File: config.mk
export PLATFORM = asap7
export DESIGN_NAME = display_scan_controller
export DESIGN_NICKNAME = d
export VERILOG_FILES = /design/src/rtl/display_pkg.sv /design/src/rtl/bin2bcd_seq.sv /design/src/rtl/display_scan_controller.sv
export SDC_FILE = /design/constraint.sdc
export NUM_CORES = 1
export LEC_CHECK = 0
export ABC_AREA = 1
export BUFFER_PORTS_ARGS = -buffer_cell BUFx2_ASAP7_75t_R
export CAP_MARGIN = 20
export CORE_MARGIN = 0.75
export CORE_UTILIZATION = 25
export CORNER = TC
export DETAILED_ROUTE_END_ITERATION = 12
export SETUP_SLACK_MARGIN = 50.0
export SLEW_MARGIN = 15
export SYNTH_ARGS = -nofsm -noshare
export SYNTH_HDL_FRONTEND = slang
export SYNTH_SLANG_ARGS = --single-unit
File: constraint.sdc
# times in ps, capacitances in fF
create_clock -name clk -period 610 [get_ports clk]
set_input_delay 122 -clock clk [delete_from_list [all_inputs] [get_ports clk]]
set_output_delay 122 -clock clk [all_outputs]
set_load 0.5 [all_outputs]
File: src/rtl/display_pkg.sv
// rtl/display_pkg.sv - shared constants, types and digit helper for the display scan controller
package display_pkg;

    localparam int          DIGITS      = 4;
    localparam int          BCD_W       = 4;
    localparam logic [13:0] MAX_VALUE   = 14'd9999;
    localparam int          CONV_CYCLES = 14;
    localparam logic [3:0]  ANODE_RESET = 4'b1110;
    localparam logic [3:0]  BLANK_CODE  = 4'hF;

    typedef enum logic [1:0] {
        IDLE,
        CONVERT,
        LATCH
    } conv_state_t;

    typedef logic [BCD_W-1:0] bcd_t;

    // Double-dabble correction: a digit of 5 or more would carry past 9
    // after the next shift, so pre-add 3.
    function automatic bcd_t add3(input bcd_t d);
        return (d >= 4'd5) ? bcd_t'(d + 4'd3) : d;
    endfunction

endpackage

File: src/rtl/bin2bcd_seq.sv
// rtl/bin2bcd_seq.sv - sequential 14-iteration double-dabble binary to BCD engine
//
// Ports:
//   clk, reset_n : clock, asynchronous active-low reset
//   start        : load bin_in and begin a conversion (one cycle pulse)
//   bin_in       : 14-bit binary value, already clamped to 0..9999
//   done         : high during the final iteration cycle
//   bcd_out      : four BCD digits, thousands in [15:12], ones in [3:0];
//                  final once the cycle after done is reached
module bin2bcd_seq
    import display_pkg::*;
(
    input  logic        clk,
    input  logic        reset_n,
    input  logic        start,
    input  logic [13:0] bin_in,
    output logic        done,
    output logic [15:0] bcd_out
);

    logic [13:0] bin_sr;
    logic [15:0] bcd_sr;
    logic [15:0] adj;
    logic [3:0]  iter;
    logic        active;

    always_comb begin
        adj = bcd_sr;
        for (int i = 0; i < DIGITS; i++) begin
            adj[i*BCD_W +: BCD_W] = add3(bcd_sr[i*BCD_W +: BCD_W]);
        end
    end

    always_ff @(posedge clk or negedge reset_n) begin
        if (!reset_n) begin
            bin_sr <= '0;
            bcd_sr <= '0;
            iter   <= '0;
            active <= 1'b0;
        end else if (start) begin
            bin_sr <= bin_in;
            bcd_sr <= '0;
            iter   <= '0;
            active <= 1'b1;
        end else if (active) begin
            // Shift the corrected BCD and the binary register left as one word.
            {bcd_sr, bin_sr} <= {adj[14:0], bin_sr, 1'b0};
            iter             <= iter + 4'd1;
            if (iter == 4'(CONV_CYCLES - 1)) begin
                active <= 1'b0;
            end
        end
    end

    assign done    = active && (iter == 4'(CONV_CYCLES - 1));
    assign bcd_out = bcd_sr;

endmodule

File: src/rtl/display_scan_controller.sv
// rtl/display_scan_controller.sv - valid/ready binary input, BCD conversion, 4-digit multiplexed scan
//
// Optional feature macro: LEADING_ZERO_BLANK_EN (blank digits above the
// most significant nonzero digit; the ones digit always shows).
//
// Ports:
//   clk, reset_n : clock, asynchronous active-low reset
//   value_in     : binary value to display (values above 9999 clamp to 9999)
//   value_valid  : value_in valid this cycle
//   value_ready  : block can accept a value (IDLE)
//   busy         : conversion in progress
//   overflow     : last latched value exceeded 9999
//   digit_bcd    : BCD digit for the enabled position
//   digit_sel    : active-low one-hot digit enable, bit0 = ones
module display_scan_controller
    import display_pkg::*;
#(
    parameter int SCAN_DIV = 1000,
    parameter int DATA_W   = 14
) (
    input  logic              clk,
    input  logic              reset_n,
    input  logic [DATA_W-1:0] value_in,
    input  logic              value_valid,
    output logic              value_ready,
    output logic              busy,
    output logic              overflow,
    output logic [3:0]        digit_bcd,
    output logic [3:0]        digit_sel
);

    conv_state_t state, state_next;
    logic        accept;
    logic        latch_en;
    logic        conv_done;
    logic [13:0] clamped;
    logic [15:0] conv_bcd;
    logic        ovf_shadow;

    logic [15:0] disp, disp_next;
    logic [3:0]  blank_next;
    logic [15:0] scan_cnt;
    logic [1:0]  scan_idx, idx_next;
    logic        scan_wrap;
    logic [3:0]  sel_next;
    bcd_t        bcd_next;

    assign clamped = (value_in > DATA_W'(MAX_VALUE)) ? MAX_VALUE : value_in[13:0];

    bin2bcd_seq u_bin2bcd (
        .clk     (clk),
        .reset_n (reset_n),
        .start   (accept),
        .bin_in  (clamped),
        .done    (conv_done),
        .bcd_out (conv_bcd)
    );

    always_ff @(posedge clk or negedge reset_n) begin
        if (!reset_n) begin
            state <= IDLE;
        end else begin
            state <= state_next;
        end
    end

    always_comb begin
        state_next = state;
        case (state)
            IDLE:    if (value_valid) state_next = CONVERT;
            CONVERT: if (conv_done)   state_next = LATCH;
            LATCH:                    state_next = IDLE;
            default:                  state_next = IDLE;
        endcase
    end

    always_comb begin
        value_ready = (state == IDLE);
        busy        = (state == CONVERT);
        latch_en    = (state == LATCH);
        accept      = value_ready && value_valid;
    end

    always_ff @(posedge clk or negedge reset_n) begin
        if (!reset_n) begin
            ovf_shadow <= 1'b0;
            overflow   <= 1'b0;
        end else begin
            if (accept)   ovf_shadow <= (value_in > DATA_W'(MAX_VALUE));
            if (latch_en) overflow   <= ovf_shadow;
        end
    end

    assign disp_next = latch_en ? conv_bcd : disp;

`ifdef LEADING_ZERO_BLANK_EN
    logic [3:0] blank_q;

    always_comb begin
        blank_next = blank_q;
        if (latch_en) begin
            blank_next[3] = (conv_bcd[15:12] == 4'd0);
            blank_next[2] = blank_next[3] && (conv_bcd[11:8] == 4'd0);
            blank_next[1] = blank_next[2] && (conv_bcd[7:4] == 4'd0);
            blank_next[0] = 1'b0;
        end
    end

    always_ff @(posedge clk or negedge reset_n) begin
        if (!reset_n) begin
            blank_q <= '0;
        end else begin
            blank_q <= blank_next;
        end
    end
`else
    assign blank_next = 4'b0000;
`endif

    assign scan_wrap = (scan_cnt == 16'(SCAN_DIV - 1));
    assign idx_next  = scan_wrap ? scan_idx + 2'd1 : scan_idx;

    // Outputs are built from next-cycle index and display contents so the
    // enable, the digit and a freshly latched value all change on one edge.
    always_comb begin
        sel_next = ~(4'b0001 << idx_next);
        bcd_next = disp_next[{idx_next, 2'b00} +: 4];
        if (blank_next[idx_next]) begin
            sel_next = 4'b1111;
            bcd_next = BLANK_CODE;
        end
    end

    always_ff @(posedge clk or negedge reset_n) begin
        if (!reset_n) begin
            disp      <= '0;
            scan_cnt  <= '0;
            scan_idx  <= '0;
            digit_sel <= ANODE_RESET;
            digit_bcd <= '0;
        end else begin
            disp      <= disp_next;
            scan_cnt  <= scan_wrap ? 16'd0 : scan_cnt + 16'd1;
            scan_idx  <= idx_next;
            digit_sel <= sel_next;
            digit_bcd <= bcd_next;
        end
    end

endmodule

**Word-level counts from Yosys, hierarchy flattened**

Index checks and enable logic that the tools add are counted.
W data, S select, Z words.

- Logic and storage cells: 63
- Input bits: 17
- Output and inout bits: 11
- Bits in registers: 81

- Eq/ne operators: 6
- Bitwise gates (word level): 1
- Shift operators: 2
- Add/subtract/negate cells: 7
- Multiplexer cells: 24
- $lt $le $gt $ge: 6
- Reductions and logical operators: 5

Operator list:

| operator | count |
|---|---|
| $mux W16 | 4 |
| $mux W14 | 3 |
| $mux W4 | 7 |
| $add A16 B1 Y16 const B | 1 |
| $eq A16 B10 Y1 const B | 1 |
| $ge A4 B3 Y1 const B | 4 |
| $shiftx A16 B5 Y4 | 1 |
| $gt A14 B14 Y1 const B | 1 |
| $add A4 B2 Y4 const B | 3 |
| $mux W2 | 3 |
| $add A4 B1 Y4 const B | 1 |
| $eq A4 B4 Y1 const B | 1 |
| $mux W1 | 4 |
| $not A4 Y4 | 1 |
| $pmux W2 S2 | 1 |
| $shl A1 B2 Y4 const A | 1 |
| $add A3 B2 Y3 const B | 1 |
| $lt A2 B3 Y1 const B | 1 |
| $mux W3 | 1 |
| $add A2 B1 Y2 const B | 1 |
| $bmux W1 S2 | 1 |
| $eq A2 B1 Y1 const B | 1 |
| $eq A2 B2 Y1 const B | 1 |
| $logic_and A1 B1 Y1 | 2 |
| 5 further kinds | 5 |

**Depth between registers and ports, before layout**

Gate-level depths: netlist of run 1.

- Word-level depth: 5
- Depth in mapped cells: 10
- Mapped depth without buffers: 9

**Cells and area by module**

A second synthesis of run 1 with hierarchy kept.

- Cells, all modules: 482
- Area total of the unflattened synthesis: 67.782 sq um

Modules (own cells, without submodules):

| module | sequential area each (sq um) | area each (sq um) | cells an instance | times used |
|---|---|---|---|---|
| display_scan_controller | 17.438 | 38.535 | 281 | 1 |
| bin2bcd_seq | 13.268 | 29.247 | 201 | 1 |

**Worst setup path after synthesis of run 1**

Ideal clock, no wire load.

- Kind: input port to flip-flop
- From: input port value_valid
- To: register u_bin2bcd.bin_sr[7]
- Data arrival time: 267.3 ps
- Slack: 315.3 ps
- Stages: 5
- Library setup time: 27.4 ps
- Buffers on the path: 0
- Cells stage by stage: AND3x1 NOR2x1 INVx1 OAI22x1 AOI211x1

- Longest elaborated chain between the ends: 2
- Elaborated cells on any way between the ends: 3
- Classes of those cells: mux (1); reduce/logical (2)

RTL lines:

| what | line | text |
|---|---|---|
| start, declared | display_scan_controller.sv:24 | `input logic value_valid,` |
| $logic_and A1 B1 Y1 (*) | display_scan_controller.sv:81 | `accept = value_ready && value_valid;` |
| $mux W14 or $reduce_bool A2 Y1 (tied branches) | - |  |
| end signal, assigned | bin2bcd_seq.sv:41 | `bin_sr <= bin_in;` |
| end signal, assigned | bin2bcd_seq.sv:47 | `{bcd_sr, bin_sr} <= {adj[14:0], bin_sr, 1'b0};` |
| end, declared | bin2bcd_seq.sv:21 | `logic [13:0] bin_sr;` |

Mark *: on every way between the ends. The rest lies on a longest branch, timed or not.
A chain may end at the register's enable or synchronous reset.

**Worst setup path in the final report of run 1**

- From: register state[0]
- To: register u_bin2bcd.bcd_sr[14], in the netlist u_bin2bcd.bcd_out[14]

- Longest elaborated chain between the ends: 3
- Elaborated cells on any way between the ends: 4
- Classes of those cells: mux (1); reduce/logical (3)

RTL lines:

| what | line | text |
|---|---|---|
| start, declared | display_scan_controller.sv:32 | `conv_state_t state, state_next;` |
| start signal, assigned | display_scan_controller.sv:63 | `state <= state_next;` |
| $logic_not A2 Y1 (*) | display_scan_controller.sv:78 | `value_ready = (state == IDLE);` |
| $logic_and A1 B1 Y1 (*) | display_scan_controller.sv:81 |  |
| $mux W16 or $reduce_bool A2 Y1 (tied branches) | - |  |
| end signal, assigned | bin2bcd_seq.sv:47 |  |
| end, declared | bin2bcd_seq.sv:22 | `logic [15:0] bcd_sr;` |

Marks and branches as above.

==> impl_metrics.csv, run 1 <==
group,metric,value,unit
outcome,outcome,"completed",
drt,avgRoutedWirePerCell,1.56,um
clock_tree,cts-root-buf,"BUFx4",
logic_synthesis,synth_most_common_cell,"INVx1",
worst_setup_path,arrival,442,ps
worst_setup_path,rr_worst_depth,5,
drt,drt_iter0_markers,82,
logic_synthesis,yosys.area.top_type,"DFFASRHQNx1",
clock_tree,insertion_delay,66,ps
logic_synthesis,netlist_instances,433,
worst_setup_path,cp-endpoint,"u_bin2bcd.bcd_out[14]",
cells_and_area,final_cells,664,
logic_synthesis,syn_area,63.8,um2
global_route,grt_util_all_layers,4.47,%
clock_tree,ctsResizeCount,0,
placed_design,portBuffers,27,
drt,m4_length,73,um
worst_setup_path,worstSetupStartpoint,"state[0]",
clock_tree,postCtsSetupBuffers,0,
worst_setup_path,crit_type,"reg -> reg",
clock_tree,clkTransAtPathRegs,24,ps
logic_synthesis,synthTopCellsByArea,"DFFASRHQNx1, INVx1, NAND2x1",
worst_setup_path,cp.required,667,ps
drt,m3WireLength,465,um
worst_setup_path,rrSetupSlack,225,ps
clock_tree,htree_levels,3,
floorplanning,io_pins,28,
global_route,grt_pass1_wl,1.76,mm
sta,finalSetupViolCount,0,
sta,fin_skew,4.70,ps
placed_design,dp.cells,648,
floorplanning,die_height,17.5,um
placed_design,place_hpwl,761,um
worst_setup_path,start_kind,"flop",
power_and_ir_drop,peakVddDrop,0.912,mV
floorplanning,start_util,25.6,%
cells_and_area,diodes,0,
placed_design,place.gp.congestion,0.508,
run,maxCapViolations,0,
worst_setup_path,crit_slowest_cell,"NOR2x1",
drt,drc,0,
sta,rsz0062_at_grt,"false",
logic_synthesis,synth-main-ff-cell,"DFFASRHQNx1",
drt,wl,1.04,mm
sta,fin_setup_tns,0,ps
logic_synthesis,synth_area_per_cell,0.147,um2
drt,routed.top_layer,"M5",
floorplanning,fp-row-count,58,
drt,detail_route.wirelength.m2,484,um
sta,max_freq,2600,MHz
global_route,overflow,0,
sta,slew_violations,0,
worst_setup_path,r2r_end,"u_bin2bcd.bcd_out[14]",
power_and_ir_drop,p_per_area,2840,nW/um2
worst_setup_path,r2r-start,"state[0]",
worst_setup_path,timing.critical_path.cells,"BUFx3, AND3x1, NOR2x1, INVx2, OAI22x1",
worst_setup_path,end_kind,"flop",
logic_synthesis,yosysWarnings,1,
clock_tree,clk_path_buf_depth,2,
global_route,grt_max_degree,63,
logic_synthesis,ys_ff_latch,81,
cells_and_area,layout-drive-gt1-share,22.1,%
floorplanning,die_x,17.5,um
logic_synthesis,ys_top_cells_by_count,"INVx1, DFFASRHQNx1, NAND2x1",
sta,hold_violations,0,
cells_and_area,area.growth.synth_to_final,15.6,%
power_and_ir_drop,power.leakage,55.3,nW
global_route,grt_pass1_vias,3630,
sta,fin_crit,385,ps
clock_tree,cts_tree,"built",
floorplanning,die_area,305,um2
worst_setup_path,max_stage_delay,110,ps
min_path,hold_path.class,"reg -> reg",
sta,period_share,63.1,%
cells_and_area,final_nets,560,
logic_synthesis,yosysSeqAreaShare,48.1,%
drt,viasPerCell,5.86,
sta,whs,58.5,ps
logic_synthesis,synth-async-reset-ratio,100,%
clock_tree,clkSinkCount,81,
sta,slew_headroom,37.8,%
clock_tree,numCtsBuffers,9,
drt,num_vias,3890,
logic_synthesis,synth_cell_types,36,
floorplanning,core-area,249,um2
drt,ant_nets,0,
logic_synthesis,synth_top_area_share,48.1,%
cells_and_area,num-fill-cells,1149,
worst_setup_path,crit_path_max_fanout,25,
sta,tightestPinTransition,199,ps
drt,first_pass_iters,3,
clock_tree,cts-hold-fix-buffers,0,
power breakdown:
part / internal, mW / leakage (nW) / switching [mW]
combinational: 0.00168 / 40.4 / 0.00770
clock: 0.0496 / 2.28 / 0.0549
sequential: 0.0955 / 12.6 / 0
cell type report:
cell class / instances / area (um2) / area share (%)
sequential: 81 / 30.7 / 41.6
inverter: 91 / 4.20 / 5.69
timing repair buffer: 30 / 2.23 / 3.02
multi-input combinational: 249 / 27.9 / 37.8
tie: 81 / 3.54 / 4.80
clock inverter: 3 / 0.248 / 0.336
clock buffer: 13 / 1.57 / 2.14
tap: 116 / 3.38 / 4.59
stage by stage:
stage                     utilization, %  total power, mW  worst slack [ps]  area [um2]
after CTS                           29.6            0.212               224        73.7
after floorplan                        -            0.103               315        67.3
final                               29.6            0.209               225        73.7
after detailed placement            28.8            0.108               185        71.9
after global routing                29.6            0.218               206        73.7
after global placement              28.8            0.108               186        71.9
critical path: cells and delay by family (launching register included):
kind            cells  cell delay (ps)
simple gates        2              194
buf+inv             2               96
flops               1               57
compound gates      1               20
worst min-delay path by stage:
stage / startpoint / end / slack [ps] / depth (start not counted)
global route: u_bin2bcd.bin_sr[6] / u_bin2bcd.bin_sr[7] / 59 / 1
floorplan: scan_cnt[0] / scan_cnt[0] / 54 / 0
finish: scan_cnt[0] / scan_cnt[0] / 58 / 0
global placement: scan_cnt[0] / scan_cnt[0] / 56 / 0
CTS: u_bin2bcd.bin_sr[6] / u_bin2bcd.bin_sr[7] / 58 / 1
detailed placement: scan_cnt[0] / scan_cnt[0] / 56 / 0
placed cells by master, fill, tap and decap left out, types with 2 or more instances in the layout:
master / count
INVx1: 82
DFFASRHQNx1: 81
TIEHIx1: 81
NAND2x1: 33
BUFx2: 28
NOR2x1: 27
AO21x1: 27
OA21x2: 25
AND3x1: 15
AOI21x1: 12
OAI21x1: 12
AND2x2: 11
XOR2x2: 11
NOR3x1: 10
AO32x1: 10
OAI22x1: 9
BUFx4: 9
NAND2x2: 7
AO22x1: 7
NOR2x2: 6
INVx2: 5
AOI211x1: 5
INVx3: 4
OR3x1: 4
AOI22x1: 4
AO221x1: 3
BUFx3: 3
AND4x1: 2
XNOR2x2: 2
INVx4: 2
OR4x1: 2
BUFx10: 2
registers in the layout, indices dropped and copies added (netlist names):
signal / flops
digit_bcd: 4
digit_sel: 4
disp: 16
overflow: 1
ovf_shadow: 1
scan_cnt: 16
scan_idx: 2
state: 2
u_bin2bcd.active: 1
u_bin2bcd.bcd_out: 16
u_bin2bcd.bin_sr: 14
u_bin2bcd.iter: 4
cells by family after synthesis:
logic type | Yosys count | synth area share, %
other cells | 1 | 0.0685
compound gates | 114 | 20.4
flops | 81 | 48.1
simple gates | 122 | 20.0
xor+xnor | 13 | 3.27
buf+inv | 102 | 8.16
routing by layer:
metal	GRT usage (%)	vias to the layer above
M6	0	0
M7	0	-
M3	7.79	138
M2	11.7	2197
M4	1.67	13
M5	1.00	0
M1	-	1542
No activity file was read; power rests on OpenSTA's default activity.
==> run 2, diff against run 1 <==
--- a/config.mk
+++ b/config.mk
@@ -5,7 +5,7 @@
 export SDC_FILE = /design/constraint.sdc
 export NUM_CORES = 1
 export LEC_CHECK = 0
-export ABC_AREA = 1
+export ABC_AREA = 0
 export BUFFER_PORTS_ARGS = -buffer_cell BUFx2_ASAP7_75t_R
 export CAP_MARGIN = 20
 export CORE_MARGIN = 0.75
==> constraint.sdc (replaced) <==
# times in ps, capacitances in fF
create_clock -name clk -period 390 [get_ports clk]
set_input_delay 78 -clock clk [delete_from_list [all_inputs] [get_ports clk]]
set_output_delay 78 -clock clk [all_outputs]
set_load 0.5 [all_outputs]
==> run 2 against run 1 <==
Non-clock buffer count grew 12. Clock skew fell by 0.85 ps. Clock power rose by 45%. Synthesized cell count shrank 3.7%. Die area grew 0.18%. Setup slack worse by 160 ps. Clock-buffer cell count down 2. Routed wire length rose by 5.7%. Sequential cell count did not move. Design area increased by 0.30%. Via count up 4.7%. Global-route usage increased by 0.14 points.
==> impl_metrics.csv, run 2 <==
group,metric,value,unit
global_route,grt_max_degree,41,
logic_synthesis,synth-async-reset-ratio,100,%
worst_setup_path,crit_slowest_cell,"DFFASRHQNx1",
clock_tree,clkSinkCount,81,
floorplanning,core-area,255,um2
clock_tree,clkTransAtPathRegs,25,ps
floorplanning,die_height,17.5,um
drt,drt_iter0_markers,146,
drt,ant_nets,0,
clock_tree,numCtsBuffers,9,
global_route,grt_pass1_vias,3645,
floorplanning,die_area,306,um2
sta,fin_setup_tns,0,ps
drt,wl,1.10,mm
worst_setup_path,crit_path_max_fanout,9,
logic_synthesis,netlist_instances,417,
drt,num_vias,4074,
power_and_ir_drop,cellInternalPower,0.647,mW
cells_and_area,final_nets,541,
power_and_ir_drop,switchingPower,0.367,mW
drt,first_pass_iters,4,
global_route,grt_util_all_layers,4.61,%
worst_setup_path,r2r_end,"scan_cnt[15]",
run,maxCapViolations,0,
worst_setup_path,cp.required,438,ps
placed_design,portBuffers,27,
worst_setup_path,path_delay_family,"simple AND/OR/NAND/NOR gates",
cells_and_area,diodes,0,
worst_setup_path,path_buf_inv,0,
cells_and_area,num-fill-cells,1162,
logic_synthesis,ys_top_cells_by_count,"DFFASRHQNx1, NAND2x1, AO21x1, INVx1, AND2x2",
power_and_ir_drop,power.leakage,49.5,nW
worst_setup_path,arrival,377,ps
logic_synthesis,yosysWarnings,1,
logic_synthesis,synth_top_area_share,48.0,%
clock_tree,clk_path_buf_depth,2,
cells_and_area,stdcell_area,74.0,um2
outcome,outcome,"completed",
sta,rsz0062_at_grt,"false",
logic_synthesis,synth_most_common_cell,"DFFASRHQNx1",
placed_design,dpl_cell_area,71.9,um2
worst_setup_path,rr_worst_depth,5,
logic_synthesis,synth-main-ff-cell,"DFFASRHQNx1",
sta,fin_crit,329,ps
power_and_ir_drop,sw_frac_of_total,36.2,%
logic_synthesis,synthTopCellsByArea,"DFFASRHQNx1, NAND2x1, AO21x1",
sta,hold_violations,0,
worst_setup_path,timing.critical_path.cells,"OR4x1, OR4x1, OR3x1, OR3x1, XOR2x2",
sta,slew_headroom,48.3,%
worst_setup_path,worstSetupStartpoint,"scan_cnt[6]",
logic_synthesis,syn_area,63.9,um2
cells_and_area,final_cells,646,
sta,max_freq,3040,MHz
floorplanning,start_util,25.1,%
worst_setup_path,crit_type,"reg -> reg",
cells_and_area,mostFrequentLayoutCells,"DFFASRHQNx1, TIEHIx1, NAND2x1",
drt,avgRoutedWirePerCell,1.70,um
worst_setup_path,rrSetupSlack,61,ps
placed_design,place_hpwl,774,um
floorplanning,io_pins,28,
clock_tree,cts-hold-fix-buffers,0,
worst_setup_path,end_kind,"flop",
logic_synthesis,synth_area_per_cell,0.153,um2
sta,slew_violations,0,
worst_setup_path,r2r-start,"scan_cnt[6]",
sta,finalSetupViolCount,0,
logic_synthesis,ys_ff_latch,81,
clock_tree,htree_levels,3,
floorplanning,fp-row-count,59,
placed_design,pre_cts_slack,53.6,ps
logic_synthesis,yosys.area.top_type,"DFFASRHQNx1",
global_route,overflow,0,
power_and_ir_drop,clockPowerShare,14.9,%
sta,period_share,84.4,%
drt,viasPerCell,6.31,
power_and_ir_drop,p_per_area,13700,nW/um2
global_route,grt_pass1_wl,1.81,mm
logic_synthesis,synth_cell_types,32,
power_and_ir_drop,combPwrFrac,44.4,%
sta,setup_ws,61.0,ps
power_and_ir_drop,peakVddDrop,4.39,mV
placed_design,dp.cells,626,
min_path,hold_path.class,"in -> async",
drt,drc,0,
logic_synthesis,yosysSeqAreaShare,48.0,%
floorplanning,die_x,17.5,um
worst_setup_path,start_kind,"flop",
clock_tree,insertion_delay,65,ps
clock_tree,cts-root-buf,"BUFx4",
placed_design,place.gp.congestion,0.511,
power_and_ir_drop,p_seq_share,40.7,%
sta,fin_skew,3.85,ps
sta,tightestPinTransition,165,ps
worst_setup_path,max_stage_delay,73,ps
cells_and_area,fin_util,29.0,%
clock_tree,cts_tree,"built",
cells_and_area,layout-drive-gt1-share,30.9,%
cells_and_area,area.growth.synth_to_final,15.7,%
-- run 2: per-stage QoR --
| step | hold slack [ps] | total power [mW] |
|---|---|---|
| detailed placement | 56.1 | 0.868 |
| global placement | 55.8 | 0.865 |
| CTS | 30.0 | 1.02 |
| floorplan | 51.3 | 0.817 |
| global route | 27.5 | 1.06 |
| finish | 28.2 | 1.01 |
-- run 2: worst max-delay path by stage --
stage | cells past startpoint | to | slack (ps)
2_1_floorplan | 5 | scan_cnt[15] | 68
3_5_place_dp | 5 | scan_cnt[15] | 54
5_1_grt | 5 | scan_cnt[15] | 51
4_1_cts | 4 | busy | 53
6_report | 5 | scan_cnt[15] | 61
3_3_place_gp | 5 | scan_cnt[15] | 57
-- run 2: kinds of logic after synthesis --
logic type      after synthesis  share of synthesized area [%]
compound gates              116                           22.4
xor+xnor                     15                           3.76
buf+inv                      56                           5.04
flops                        81                           48.0
other cells                   1                         0.0684
simple gates                148                           20.7
-- run 2: power groups by stage --
stage | logic [mW] | registers [mW] | clock network [mW]
2_1_floorplan | 0.424 | 0.393 | 0
3_3_place_gp | 0.445 | 0.420 | 0
3_5_place_dp | 0.447 | 0.420 | 0
4_1_cts | 0.449 | 0.413 | 0.156
5_1_grt | 0.474 | 0.419 | 0.163
6_report | 0.450 | 0.412 | 0.151
-- run 2: timing repair --
item | 4_1_cts | 5_1_grt
setup buffers | 1 | 4
pin swaps | 0 | 0
resized for setup | 1 | 0
setup endpoints to repair | 2 | 2
-- run 2: final cells by class --
cell class	instances	area (um2)	share of cell area, %
tie	81	3.54	4.79
tap	118	3.44	4.65
clock buffer	11	1.30	1.75
timing repair buffer	42	3.34	4.51
inverter	30	1.34	1.81
sequential	81	30.7	41.5
clock inverter	4	0.321	0.434
multi-input combinational	279	30.0	40.5
-- run 2: metal layers --
metal	routed length (um)	GRT usage [%]	up-vias	share of wire [%]
M3	499	8.14	156	46
M1	-	-	1569	-
M5	12	0.924	0	1.1
M4	91	1.74	14	8.3
M6	0	0	0	0
M7	0	0	-	0
M2	492	11.9	2335	45
==> run 3, diff against run 2 <==
==> constraint.sdc (replaced) <==
# times in ps, capacitances in fF
create_clock -name clk -period 300 [get_ports clk]
set_input_delay 60 -clock clk [delete_from_list [all_inputs] [get_ports clk]]
set_output_delay 60 -clock clk [all_outputs]
set_load 0.5 [all_outputs]
==> run 3 against run 2 <==
Routed wire length up 5.3%. Core utilization up 1.5 points. Final cell count up 4.8%. First-iteration DRC count down 11%. Critical path depth up 2. Sequential power up 31%.
==> impl_metrics.csv, run 3 (synthesized netlist as in run 2, its figures left out) <==
group,metric,value,unit
worst_setup_path,start_kind,"flop",
drt,wl,1.15,mm
worst_setup_path,worstSetupStartpoint,"scan_cnt[3]",
clock_tree,cts-root-buf,"BUFx4",
global_route,grt_util_all_layers,4.78,%
floorplanning,io_pins,28,
clock_tree,clk_path_buf_depth,2,
floorplanning,fp-row-count,59,
cells_and_area,layout-drive-gt1-share,36.0,%
power_and_ir_drop,peakVddDrop,4.25,mV
sta,hold_violations,0,
outcome,outcome,"completed",
sta,tightestPinTransition,85.6,ps
placed_design,dp.cells,646,
clock_tree,cts_tree,"built",
cells_and_area,final_nets,571,
clock_tree,clkTransAtPathRegs,26,ps
cells_and_area,mostFrequentLayoutCells,"DFFASRHQNx1, TIEHIx1, BUFx3",
drt,drc,0,
run,maxCapViolations,0,
placed_design,portBuffers,27,
sta,whs,13.9,ps
cells_and_area,stdcell_area,77.9,um2
sta,fin_setup_tns,0,ps
worst_setup_path,r2r-start,"scan_cnt[3]",
sta,fin_crit,277,ps
worst_setup_path,rr_worst_depth,7,
drt,first_pass_iters,4,
worst_setup_path,r2r_end,"digit_bcd[0]",
placed_design,place_hpwl,839,um
cells_and_area,fin_util,30.6,%
placed_design,place.gp.congestion,0.527,
floorplanning,die_area,306,um2
sta,rsz0062_at_grt,"true",
cells_and_area,final_cells,677,
worst_setup_path,crit_path_max_fanout,4,
drt,avgRoutedWirePerCell,1.70,um
worst_setup_path,rrSetupSlack,23,ps
cells_and_area,num-fill-cells,1157,
drt,drt_iter0_markers,130,
sta,max_freq,3610,MHz
cells_and_area,area.growth.synth_to_final,21.8,%
floorplanning,core-area,255,um2
floorplanning,die_height,17.5,um
power_and_ir_drop,p_per_area,17400,nW/um2
worst_setup_path,cp-endpoint,"digit_bcd[0]",
worst_setup_path,arrival,337,ps
floorplanning,start_util,25.1,%
worst_setup_path,crit_type,"reg -> reg",
power_and_ir_drop,power.leakage,57.3,nW
worst_setup_path,end_kind,"flop",
sta,slew_headroom,73.2,%
global_route,grt_pass1_wl,1.89,mm
drt,viasPerCell,6.41,
clock_tree,htree_levels,3,
placed_design,dpl_cell_area,73.8,um2
global_route,grt_pass1_vias,3835,
global_route,overflow,0,
sta,fin_skew,4.23,ps
global_route,grt_max_degree,31,
cells_and_area,diodes,0,
sta,slew_violations,0,
sta,period_share,92.2,%
drt,ant_nets,0,
clock_tree,insertion_delay,64,ps
clock_tree,numCtsBuffers,9,
worst_setup_path,cp.required,360,ps
drt,num_vias,4339,
sta,finalSetupViolCount,0,
min_path,hold_path.class,"in -> async",
floorplanning,die_x,17.5,um
clock_tree,clkSinkCount,81,
==> run 3: metal layers <==
layer | track usage, % | share of wire (%) | vias to the layer above | routed length, um
M1 | - | - | 1629 | -
M2 | 12.3 | 44 | 2492 | 512
M3 | 8.77 | 48 | 198 | 550
M4 | 1.52 | 6.6 | 15 | 76
M5 | 0.844 | 0.95 | 5 | 11
M6 | 0 | 0.26 | 0 | 3
M7 | 0 | 0 | - | 0
==> run 3: cell type report <==
class                   count  area [um2]  share of cell area [%]
flip-flops and latches     81        30.7                    39.4
multi-input cells         279        30.6                    39.4
repair buffers             72        6.47                    8.31
tie cells                  81        3.54                    4.55
well taps                 118        3.44                    4.42
clock buffers              12        1.37                    1.76
inverters                  30        1.37                    1.76
clock inverters             4       0.306                   0.393
==> run 3: how the worst min path moves through the flow <==
| stage | start | to | slack, ps |
|---|---|---|---|
| floorplan | reset_n | digit_sel[1] | 33 |
| global placement | disp[0] | disp[0] | 58 |
| detailed placement | disp[2] | disp[2] | 58 |
| CTS | reset_n | u_bin2bcd.bin_sr[4] | 14 |
| global route | reset_n | u_bin2bcd.bin_sr[5] | 12 |
| finish | reset_n | u_bin2bcd.bin_sr[4] | 14 |
==> run 3: critical path, stage by stage (launching register included) <==
cell and delay [ps]:
DFFASRHQNx1 66, BUFx3 24, AND2x4 18, AND5x2 40, AND3x1 31, XNOR2x2 45, BUFx6f 22, OA22x2 25
==> run 3: where the power goes <==
part           internal [mW]  switching [mW]
registers              0.433           0.105
clock network         0.0878           0.110
logic                  0.345           0.272
total                  0.866           0.487
==> run 3: per-stage QoR <==
| stage | power, mW | worst slack [ps] |
|---|---|---|
| after floorplan | 1.06 | -13.0 |
| after global placement | 1.14 | 22.8 |
| after detailed placement | 1.14 | 18.5 |
| after CTS | 1.35 | 16.9 |
| after global routing | 1.41 | 16.5 |
| final | 1.35 | 23.3 |
==> run 3: timing repair <==
action / in CTS / in global routing
pin swaps: 5 / 8
endpoints found under the hold margin: 11 / 0
resized for setup: 8 / 15
setup buffers: 11 / 3
cloned: 0 / 0
hold buffers: 1 / 0
setup endpoints to repair: 17 / 36
